[src/rtl/phys_reg_free_list.sv]
// phys_reg_free_list
//   Checkpointed free list of physical register tags for rename/dispatch.
//   Hands the head tag to dispatch, takes back freed tags from commit, and
//   snapshots/restores the read pointer for branch recovery.
//
// Ports
//   CLK, RST                    clock, synchronous active-high reset
//   dequeue_valid/_phys_reg_tag head tag usable / head tag
//   dequeue_ready               dispatch consumes head this cycle
//   enqueue_valid/_phys_reg_tag freed tag returned this cycle
//   save_checkpoint_*           snapshot head into the round-robin column
//   clear_checkpoint_*          release a column (branch resolved correct)
//   restore_checkpoint_*        roll head back to a column (mispredict)
//   free_count                  number of free tags, 0..FREE_LIST_DEPTH
module phys_reg_free_list #(
  parameter int NUM_PHYS_REGS      = 64,
  parameter int NUM_ARCH_REGS      = 32,
  parameter int FREE_LIST_DEPTH    = NUM_PHYS_REGS - NUM_ARCH_REGS,
  parameter int CHECKPOINT_COLUMNS = 4,
  localparam int TAG_W = $clog2(NUM_PHYS_REGS),
  localparam int IDX_W = $clog2(FREE_LIST_DEPTH),
  localparam int PTR_W = IDX_W + 1,
  localparam int COL_W = $clog2(CHECKPOINT_COLUMNS)
) (
  input  logic             CLK,
  input  logic             RST,
  output logic             dequeue_valid,
  output logic [TAG_W-1:0] dequeue_phys_reg_tag,
  input  logic             dequeue_ready,
  input  logic             enqueue_valid,
  input  logic [TAG_W-1:0] enqueue_phys_reg_tag,
  input  logic             save_checkpoint_valid,
  output logic             save_checkpoint_ready,
  output logic [COL_W-1:0] save_checkpoint_column,
  input  logic             clear_checkpoint_valid,
  input  logic [COL_W-1:0] clear_checkpoint_column,
  input  logic             restore_checkpoint_valid,
  input  logic [COL_W-1:0] restore_checkpoint_column,
  output logic [PTR_W-1:0] free_count
);

  logic [FREE_LIST_DEPTH-1:0][TAG_W-1:0]    r_array;
  logic [PTR_W-1:0]                         r_head, r_tail;
  logic [CHECKPOINT_COLUMNS-1:0][PTR_W-1:0] r_ckpt_head;
  logic [CHECKPOINT_COLUMNS-1:0]            r_ckpt_vld;
  logic [COL_W-1:0]                         r_alloc;

  logic [PTR_W-1:0]              w_count, w_head_adv;
  logic                          w_empty, w_full, w_deq, w_enq, w_save;
  logic [CHECKPOINT_COLUMNS-1:0] w_vld_nxt;
  logic [COL_W-1:0]              w_span, w_dist;

  // Pointers carry one extra wrap bit, so plain subtraction gives 0..DEPTH.
  assign w_count = r_tail - r_head;
  assign w_empty = (w_count == '0);
  assign w_full  = (w_count == PTR_W'(FREE_LIST_DEPTH));

  // Restore owns the head and the allocation pointer, so it drops both
  // a concurrent dequeue and a concurrent save.
  assign w_deq      = dequeue_ready & ~w_empty & ~restore_checkpoint_valid;
  assign w_enq      = enqueue_valid & ~w_full;
  assign w_save     = save_checkpoint_valid & ~r_ckpt_vld[r_alloc] & ~restore_checkpoint_valid;
  assign w_head_adv = r_head + PTR_W'(w_deq);

  // Column valid update. Priority low->high: clear, restore invalidation,
  // save (save wins over a clear of the same column).
  always_comb begin
    w_vld_nxt = r_ckpt_vld;
    w_span    = r_alloc - restore_checkpoint_column;
    w_dist    = '0;
    if (clear_checkpoint_valid) w_vld_nxt[clear_checkpoint_column] = 1'b0;
    if (restore_checkpoint_valid) begin
      for (int i = 0; i < CHECKPOINT_COLUMNS; i++) begin
        // Younger columns sit between the restored one and alloc-1. A zero
        // span means every column was live (alloc wrapped onto it).
        w_dist = COL_W'(i) - restore_checkpoint_column;
        if ((w_span == '0) || (w_dist < w_span)) w_vld_nxt[i] = 1'b0;
      end
    end
    if (w_save) w_vld_nxt[r_alloc] = 1'b1;
  end

  always_ff @(posedge CLK) begin
    if (RST) begin
      for (int i = 0; i < FREE_LIST_DEPTH; i++)
        r_array[i] <= TAG_W'(NUM_ARCH_REGS + i);
      r_head      <= '0;
      r_tail      <= PTR_W'(FREE_LIST_DEPTH);
      r_ckpt_head <= '0;
      r_ckpt_vld  <= '0;
      r_alloc     <= '0;
    end else begin
      if (w_enq) begin
        r_array[r_tail[IDX_W-1:0]] <= enqueue_phys_reg_tag;
        r_tail                     <= r_tail + 1'b1;
      end
      if (restore_checkpoint_valid) begin
        r_head  <= r_ckpt_head[restore_checkpoint_column];
        r_alloc <= restore_checkpoint_column;
      end else begin
        r_head <= w_head_adv;
        if (w_save) begin
          // Snapshot reflects this cycle's dequeue so the branch's own
          // destination reg stays allocated after recovery.
          r_ckpt_head[r_alloc] <= w_head_adv;
          r_alloc              <= r_alloc + 1'b1;
        end
      end
      r_ckpt_vld <= w_vld_nxt;
    end
  end

  assign dequeue_valid          = ~w_empty;
  assign dequeue_phys_reg_tag   = r_array[r_head[IDX_W-1:0]];
  assign save_checkpoint_ready  = ~r_ckpt_vld[r_alloc];
  assign save_checkpoint_column = r_alloc;
  assign free_count             = w_count;

endmodule

[config.mk]
export PLATFORM = asap7
export DESIGN_NAME = phys_reg_free_list
export DESIGN_NICKNAME = d
export VERILOG_FILES = /design/src/rtl/phys_reg_free_list.sv
export SDC_FILE = /design/constraint.sdc
export NUM_CORES = 1
export LEC_CHECK = 0
export BUFFER_PORTS_ARGS = -buffer_cell BUFx2_ASAP7_75t_R
export CORE_MARGIN = 1
export CORE_UTILIZATION = 55
export CORNER = WC
export CTS_CLUSTER_DIAMETER = 5
export DETAILED_ROUTE_END_ITERATION = 16
export PLACE_DENSITY = 0.76
export SYNTH_ARGS = -nofsm -noshare
export SYNTH_HDL_FRONTEND = slang
export SYNTH_SLANG_ARGS = --single-unit
[constraint.sdc]
# times in ps, capacitances in fF
create_clock -name CLK -period 1560 [get_ports CLK]
set_clock_uncertainty 15 [all_clocks]
set_input_delay 312 -clock CLK [delete_from_list [all_inputs] [get_ports CLK]]
set_output_delay 312 -clock CLK [all_outputs]
set_load 2 [all_outputs]
==> results by group, run 1 <==
Outcome
  – Outcome: finished, final reports clean

Critical path
  – Worst r2r src: r_head[0]
  – Reg2reg end: r_array[11]
  – Worst EP required: 1233 ps
  – CP arrival: 984 ps
  – Flop-to-flop setup slack: 525 ps
  – CP max FO: 53
  – Worst r2r path cells: 10
  – Setup CP Type: reg2out
  – Setup crit end kind: output port
  – Critical path startpoint category: register

Clock network
  – Clock root buffer master: BUFx4
  – Cts hold-fix bufs: 0
  – CTS tree: done
  – Clock Path Buffers: 3
  – H-tree depth: 2
  – Clock slew at reported path FFs: 22 ps
  – Skew-Pair Late Insertion Delay: 141 ps
  – Post_cts resized: 0
  – CTS Buf Count: 38
  – Setup bufs post-CTS: 0
  – Sink Count: 234

Pwr
  – Pwr per Cell Area: between 1500 and 2000 nW/um^2
  – Leak: 2530 nW
  – IR drop worst, VDD: 568 uV

Placed design
  – Port bufs: 32
  – Area post-placement: around 180 sq um
  – GPL Wtd Cong: between 0.5 and 0.6
  – Post-DP HPWL: 2790 microns

Synth
  – Post-Synthesis Cells: 1513
  – Most common cell in the synthesized netlist: DFFHQNx1
  – Yosys cell types: 41
  – Yosys reg bits: approximately 230
  – Post-synthesis sequential area ratio: 0.356
  – Post-synth ARST share: 0
  – Mapped Nets: approximately 1500
  – Leading area contributor after synthesis: DFFHQNx1
  – Synth Cell Area: 191 sq um
  – Synth Flop Type: DFFHQNx1
  – Mapped Avg Cell Area: 0.127 sq um
  – Leading post-synthesis cells by cell area: DFFHQNx1, OA211x2, OR3x1
  – Ys Warns: 1
  – Top-area cell type share of the netlist area: 0.356
  – Most frequent cells after synthesis: DFFHQNx1, OR3x1, NAND2x1

Floorplanning
  – Full die area: approximately 430 sq um
  – Number of top-level pins: 33
  – Area of the core: between 300 and 400 sq um
  – Die W: slightly above 20 microns
  – Die Span Y: 20.7 microns
  – Rows: just under 70
  – Initial core utilization: 0.560

Route
  – Drt drc: 0
  – Antenna Nets Post-Route: 0
  – DRT Pass-1 Iters: 4
  – Routed len/inst: approximately 2.7 microns
  – Vias per inst: about 8.6
  – WL final: 4340 microns
  – Initial DRC count: 399
  – Vias: between 10000 and 15000

STA
  – Period utilization: 0.840
  – Clock period minus worst slack: 1311 ps
  – Worst Tran Pin Value: ~290 ps
  – Hold Fails Final Rpt: 0
  – Slew Viols, Final: 0
  – Worst rel slew slack: 0.103
  – Final TNS setup: 0 ps
  – Endpoints failing setup: 0
  – Fmax: around 760 MHz
  – RSZ-0062 raised after global routing: false

Global routing
  – Largest net degree at the start of global routing: 76
  – Total grt overflow: 0
  – Gr usage total: 0.119
  – First-pass GRT wire length: between 6000 and 7000 microns
  – Number of global-route vias before repair: 11800

Job
  – MaxCap Viol Count: 0

Finish
  – Share of cells above drive strength 1: 0.344
  – Fillers: 1703
  – Syn-to-layout area delta: 2.46%
  – Layout Nets: 1444
  – Non-Filler Cell Area, Final: 196 sq um
  – Ant diodes: 0

Min path
  – Hold Crit Endpoint: r_array[98]
  – Hold Path Origin: r_array[98]
  – Hold path depth: 2
  – Worst hold path class: reg2reg
-- through the flow --
step,std cells,hold slack (ps),power [mW],util,setup WS (ps)
CTS,1588,78.0,0.360,0.573,245
floorplan,1513,73.9,0.197,-,574
detailed placement,1522,76.9,0.202,0.540,393
global route,1588,83.3,0.368,0.573,217
finish,1588,78.8,0.361,0.573,249
global placement,1522,76.0,0.202,0.540,405
-- logic make-up (layout without fill, tap and decap cells) --
| kind of cell | count (synthesis) | in the layout | share of synthesized area |
|---|---|---|---|
| flip-flops | 234 | 234 | 0.356 |
| AO/OA/AOI/OAI | 441 | 441 | 0.260 |
| AND/OR/NAND/NOR | 512 | 512 | 0.259 |
| buffers and inverters | 302 | 241 | 0.105 |
| adder cells (fa/ha/maj) | 6 | 6 | 0.00449 |
| XOR/XNOR | 18 | 18 | 0.0153 |
-- layout by cell type (no fill, tap or decap), drive strengths merged, types with 4 or more instances in the layout --
master / n
AO32: 5
NOR2: 33
DFFHQN: 234
INV: 138
NAND3: 49
XNOR2: 14
XOR2: 4
OR2: 25
OA211: 144
OA21: 125
AND5: 6
AOI21: 7
OR3: 156
AO211: 9
AND3: 33
AND2: 38
MAJ: 5
OAI21: 53
AO21: 72
AND4: 8
AO221: 11
BUF: 101
AOI211: 7
NAND2: 161
-- layout make-up --
class                   count  area, sq um  area share
clock buffers              58         10.4      0.0529
well taps                 136         3.97      0.0202
inverters                 132         6.05      0.0308
repair buffers             43         3.30      0.0168
clock inverters             8         1.14     0.00580
multi-input cells         977          103       0.525
flip-flops and latches    234         68.3       0.348
-- critical path, stage by stage (launching register included) --
cell	delay, ps
DFFHQNx3	194
INVx3	138
AND2x2	77
FAx1	56
XNOR2x1	51
XNOR2x2	62
OR3x1	60
NOR3x2	71
AND2x4	57
INVx2	22
BUFx2	39
-- state kept, by name, indices dropped and copies added, names as in the netlist --
register                flops
r_array                   192
r_ckpt_head                24
r_head                      6
r_tail                      6
r_ckpt_vld                  4
save_checkpoint_column      2
-- power by group --
group / switching (mW) / internal, mW
clock: 0.0584 / 0.104
sequential: 0.00369 / 0.143
combinational: 0.0287 / 0.0206
total: 0.0908 / 0.268
-- per-layer routing --
| layer | track usage | wire [microns] | vias up |
|---|---|---|---|
| M7 | 0 | 0 | - |
| M6 | 0 | 3 | 0 |
| M5 | 0.0204 | 89 | 2 |
| M4 | 0.0248 | 570 | 116 |
| M3 | 0.235 | 2080 | 1043 |
| M2 | 0.299 | 1590 | 7528 |
| M1 | - | - | 5009 |
-- worst max-delay path by stage --
| stage | start | end | slack, ps | depth (start not counted) |
|---|---|---|---|---|
| 5_1_grt | r_head[0] | dequeue_valid | 217 | 10 |
| 3_3_place_gp | r_head[0] | dequeue_valid | 405 | 10 |
| 2_1_floorplan | r_head[0] | dequeue_valid | 574 | 14 |
| 3_5_place_dp | r_head[0] | dequeue_valid | 393 | 10 |
| 4_1_cts | r_head[0] | dequeue_valid | 245 | 10 |
| 6_report | r_head[0] | dequeue_valid | 249 | 10 |
Note: power is estimated with default switching activity, not from simulation.
==> inputs of run 2 (changes only) <==
--- a/config.mk
+++ b/config.mk
@@ -11,7 +11,7 @@
 export CORNER = WC
 export CTS_CLUSTER_DIAMETER = 5
 export DETAILED_ROUTE_END_ITERATION = 16
-export PLACE_DENSITY = 0.76
+export PLACE_DENSITY = 0.79
 export SYNTH_ARGS = -nofsm -noshare
 export SYNTH_HDL_FRONTEND = slang
 export SYNTH_SLANG_ARGS = --single-unit
==> constraint.sdc (replaced) <==
# times in ps, capacitances in fF
create_clock -name CLK -period 1100 [get_ports CLK]
set_clock_uncertainty 15 [all_clocks]
set_input_delay 220 -clock CLK [delete_from_list [all_inputs] [get_ports CLK]]
set_output_delay 220 -clock CLK [all_outputs]
set_load 2 [all_outputs]
==> run 2 against run 1 <==
Compared with the run above: first-iteration DRC count increased by 5.5%; critical path depth decreased by 1; worst setup slack got worse by 130 ps; routed wire length decreased by 1.9%; core utilization decreased by 0.55 points; clock power increased by 21%; worst hold slack got worse by 0.49 ps; total power increased by 32%.
==> results by group, run 2 (synthesis results as in run 1) <==
Placed design
  – GPL Wtd Cong: 0.583
  – Port bufs: 32
  – Area post-placement: 185 sq um
  – Post-DP HPWL: around 2700 microns

Route
  – Drt drc: 0
  – Routed len/inst: approximately 2.7 microns
  – WL final: 4250 microns
  – Vias: between 10000 and 15000
  – Vias per inst: 8.62
  – Initial DRC count: 421
  – DRT Pass-1 Iters: 6
  – Antenna Nets Post-Route: 0

Critical path
  – Setup CP Type: reg2out
  – Critical path startpoint category: register
  – CP max FO: 20
  – Worst EP required: 865 ps
  – Setup crit end kind: output port
  – Crit. Startpoint: r_tail[0]
  – CP arrival: 742 ps
  – Worst r2r path cells: 9
  – Flop-to-flop setup slack: 311 ps
  – Worst r2r src: r_tail[0]
  – Reg2reg end: r_array[17]

Finish
  – Biggest regs: r_array: 192 flops, r_ckpt_head: 24 flops
  – Ant diodes: 0
  – Max reg flops: 192
  – Non-Filler Cell Area, Final: between 150 and 200 sq um
  – Layout Nets: 1444
  – Syn-to-layout area delta: 1.48%
  – Leading cell type in the layout, fill and taps excluded: DFFHQNx1
  – Final core occ: 0.568
  – Share of cells above drive strength 1: 0.343
  – Fillers: ~1700
  – Most flop-heavy register: r_array
  – Most frequent cells in the layout: DFFHQNx1, OR3x1, NAND2x1

Global routing
  – Gr usage total: 0.117
  – Number of global-route vias before repair: 11600
  – First-pass GRT wire length: 6430 microns
  – Total grt overflow: 0
  – Largest net degree at the start of global routing: 105

Floorplanning
  – Area of the core: roughly 340 sq um
  – Full die area: 427 sq um
  – Initial core utilization: 0.560
  – Die W: 20.7 microns
  – Number of top-level pins: 33
  – Rows: slightly below 70
  – Die Span Y: approximately 21 microns

Min path
  – Hold path depth: 2
  – Worst hold path class: reg2reg
  – Hold Crit Endpoint: r_array[58]
  – Hold Path Origin: r_array[58]

Clock network
  – CTS tree: done
  – Skew-Pair Late Insertion Delay: 138 ps
  – Clock slew at reported path FFs: ~22 ps
  – Setup bufs post-CTS: 0
  – Clock root buffer master: BUFx4
  – H-tree depth: 2
  – Post_cts resized: 0
  – Cts hold-fix bufs: 0
  – CTS Buf Count: 36
  – Sink Count: 234
  – Clock Path Buffers: 3

STA
  – Worst Tran Pin Value: around 310 ps
  – Fmax: roughly 1000 MHz
  – RSZ-0062 raised after global routing: false
  – Worst rel slew slack: 0.0240
  – Endpoints failing setup: 0
  – Final TNS setup: 0 ps
  – Period utilization: 0.888
  – Slew Viols, Final: 0
  – Clock period minus worst slack: 977 ps
  – Hold Fails Final Rpt: 0

Outcome
  – Outcome: finished, final reports clean

Pwr
  – Pwr per Cell Area: about 2500 nW/um^2
  – IR drop worst, VDD: 808 uV
  – Leak: approximately 2500 nW

Job
  – MaxCap Viol Count: 0
[run 2: cell types whose count changed in the layout (fill, tap and decap cells not counted), moves of 2 or more]
| cell | change |
|---|---|
| CKINVDCx5p33 | -2 |
| BUFx4f | +2 |
| INVx5 | +2 |
| BUFx6f | +2 |
| BUFx24 | -4 |
| BUFx8 | -2 |
[run 2: how the worst max path moves through the flow]
| stage | end | slack, ps | cells after the start |
|---|---|---|---|
| after global routing | dequeue_valid | 95 | 9 |
| after floorplan | dequeue_valid | 206 | 14 |
| after detailed placement | dequeue_valid | 268 | 8 |
| after CTS | dequeue_valid | 120 | 8 |
| final | dequeue_valid | 123 | 9 |
| after global placement | dequeue_valid | 280 | 8 |
[run 2: worst max-delay path, stage by stage (launching register included)]
cell and delay, ps:
DFFHQNx1 123, AND2x2 59, FAx1 55, XNOR2x1 51, XNOR2x2 62, OR3x1 61
NOR3x2 73, AND2x4 58, INVx2 22, BUFx2 39
[run 2: where the power goes]
part / internal [mW] / total, mW / switching [mW]
combinational: 0.0295 / 0.0736 / 0.0424
sequential: 0.203 / 0.207 / 0.00342
clock: 0.119 / 0.198 / 0.0791
[run 2: final cells by class]
| type | instances | area [sq um] | share of cell area |
|---|---|---|---|
| tap | 136 | 3.97 | 0.0204 |
| clock inverter | 8 | 0.744 | 0.00383 |
| clock buffer | 54 | 8.60 | 0.0443 |
| sequential | 234 | 68.3 | 0.351 |
| inverter | 132 | 6.05 | 0.0311 |
| multi-input combinational | 977 | 103 | 0.530 |
| timing repair buffer | 45 | 3.60 | 0.0185 |
[run 2: layer usage]
layer  GRT usage  up-vias  routed length [microns]
M6             0        0                        0
M7             0        -                        0
M2         0.296     7491                     1560
M3         0.228     1094                     2030
M4        0.0258       86                      587
M1             -     5008                        -
M5        0.0200        0                       79
[run 2: per-stage QoR]
stage | setup WS [ps] | power [mW] | std cells | hold slack [ps]
6_report | 123 | 0.478 | 1586 | 78.3
5_1_grt | 95.1 | 0.489 | 1586 | 80.4
4_1_cts | 120 | 0.478 | 1586 | 78.3
3_5_place_dp | 268 | 0.286 | 1524 | 77.1
3_3_place_gp | 280 | 0.285 | 1524 | 75.9
2_1_floorplan | 206 | 0.279 | 1513 | 73.9
==> inputs of run 3 (changes only) <==
--- a/config.mk
+++ b/config.mk
@@ -6,10 +6,12 @@
 export NUM_CORES = 1
 export LEC_CHECK = 0
 export BUFFER_PORTS_ARGS = -buffer_cell BUFx2_ASAP7_75t_R
+export CORE_ASPECT_RATIO = 0.75
 export CORE_MARGIN = 1
 export CORE_UTILIZATION = 55
 export CORNER = WC
 export CTS_CLUSTER_DIAMETER = 5
+export CTS_CLUSTER_SIZE = 14
 export DETAILED_ROUTE_END_ITERATION = 16
 export PLACE_DENSITY = 0.79
 export SYNTH_ARGS = -nofsm -noshare
==> run 3 against run 2 <==
Compared with the run above: sequential cell count did not move; via count rose by 0.85%; clock power rose by 43%; worst hold slack got worse by 0.36 ps; sequential share of layout area fell by 0.75 points; core utilization rose by 1.2 points; design area rose by 2.2%; total power rose by 18%; sequential power barely moved.
==> results by group, run 3 (synthesis results as in run 1) <==
Outcome
  – Outcome: finished, final reports clean

STA
  – Period utilization: 0.958
  – Hold Fails Final Rpt: 0
  – Final TNS setup: 0 ps
  – Hold WS: 77.9 ps
  – Worst rel slew slack: 0.116
  – Fmax: between 900 and 1000 MHz
  – RSZ-0062 raised after global routing: false
  – Clock period minus worst slack: approximately 1100 ps
  – Worst Tran Pin Value: 283 ps
  – Slew Viols, Final: 0
  – Endpoints failing setup: 0

Route
  – Initial DRC count: 409
  – Antenna Nets Post-Route: 0
  – Drt drc: 0
  – M3 Routed Length: 1990 microns
  – Vias per inst: 8.81
  – M2 wire length: 1640 microns
  – Routed len/inst: 2.82 microns
  – DRT Pass-1 Iters: 4
  – Vias: 13800
  – WL final: around 4400 microns
  – M4 WL: 701 microns

Finish
  – Layout Nets: 1441
  – Leading cell type in the layout, fill and taps excluded: DFFHQNx1
  – Most flop-heavy register: r_array
  – Syn-to-layout area delta: 3.71%
  – Ant diodes: 0
  – Biggest regs: r_array: 192 flops, r_ckpt_head: 24 flops
  – Most frequent cells in the layout: DFFHQNx1, OR3x1, NAND2x1
  – Max reg flops: 192
  – Share of cells above drive strength 1: 0.342

Clock network
  – Clock slew at reported path FFs: 20 ps
  – Sink Count: 234
  – Skew-Pair Late Insertion Delay: 145 ps
  – CTS Buf Count: 31
  – Clock root buffer master: BUFx8
  – Clock Path Buffers: 3
  – H-tree depth: 1
  – Cts hold-fix bufs: 0
  – CTS tree: done
  – Setup bufs post-CTS: 0
  – Post_cts resized: 0

Global routing
  – Largest net degree at the start of global routing: about 110
  – Number of global-route vias before repair: 11900
  – First-pass GRT wire length: ~6600 microns
  – Total grt overflow: 0
  – Gr usage total: 0.122

Critical path
  – Setup CP Type: reg2out
  – CP max FO: 46
  – Crit. Startpoint: r_head[1]
  – Critical path startpoint category: register
  – Worst EP required: 865 ps
  – Worst r2r src: r_head[1]
  – Setup crit end kind: output port
  – CP arrival: 818 ps

Placed design
  – Port bufs: 32
  – Post-DP HPWL: 2850 microns
  – GPL Wtd Cong: between 0.5 and 0.6

Min path
  – Worst hold path class: reg2reg
  – Hold Path Origin: r_array[15]

Pwr
  – Pwr per Cell Area: 2850 nW/um^2
  – IR drop worst, VDD: approximately 1600 uV
  – Leak: 2600 nW

Job
  – MaxCap Viol Count: 0

Floorplanning
  – Rows: a little under 60
  – Full die area: 427 sq um
  – Initial core utilization: 0.559
  – Area of the core: 342 sq um
  – Number of top-level pins: 33
  – Die Span Y: around 18 microns
  – Die W: 23.5 microns
-- run 3: cell types whose count changed in the layout (fill, tap and decap cells not counted), moves of 2 or more --
cell / delta
BUFx8: -29
BUFx16f: +28
BUFx4f: -7
BUFx4: -4
INVx5: +4
BUFx2: -3
BUFx3: +2
CKINVDCx5p33: +2
INVx6: +2
-- run 3: per-stage QoR --
step | util | cell area [sq um] | cells | setup slack [ps] | power (mW)
5_1_grt | 0.580 | 199 | 1566 | 20.4 | 0.577
3_5_place_dp | 0.539 | 184 | 1508 | 200 | 0.286
6_report | 0.580 | 199 | 1566 | 46.5 | 0.566
2_1_floorplan | - | 191 | 1513 | 206 | 0.279
4_1_cts | 0.580 | 199 | 1566 | 46.7 | 0.565
3_3_place_gp | 0.539 | 184 | 1508 | 203 | 0.286
-- run 3: final cells by class --
type	instances	area, sq um
inverters	132	6.05
multi-input cells	977	103
clock buffers	38	11.1
fillers	1655	144
clock inverters	20	2.95
well taps	118	3.44
flip-flops and latches	234	68.3
repair buffers	47	3.65
-- run 3: worst paths after layout --
kind / cells after the start / endpoint / slack, ps
min reg2reg: 2 / r_array[15] / 78
min: 2 / r_array[15] / 78
max: 9 / dequeue_valid / 47
max reg2reg: 10 / r_tail[5] / 234
-- run 3: power by group --
group | internal (mW) | switching, mW
logic | 0.0296 | 0.0423
registers | 0.203 | 0.00407
clock network | 0.179 | 0.105
-- run 3: critical path, stage by stage, from the launching register on --
cell and delay [ps]:
DFFHQNx3 166, INVx2 38, BUFx3 109, NAND2x1 44
AO31x2 40, AO32x1 46, OR3x1 99, AND2x4 64
INVx2 24, BUFx2 38
-- run 3: routing by layer --
layer	track usage	vias up	part of all wire
M6	0	0	0
M1	-	5004	-
M5	0.0146	0	0.018
M3	0.229	1167	0.45
M7	0	-	0
M4	0.0398	88	0.16
M2	0.311	7536	0.37
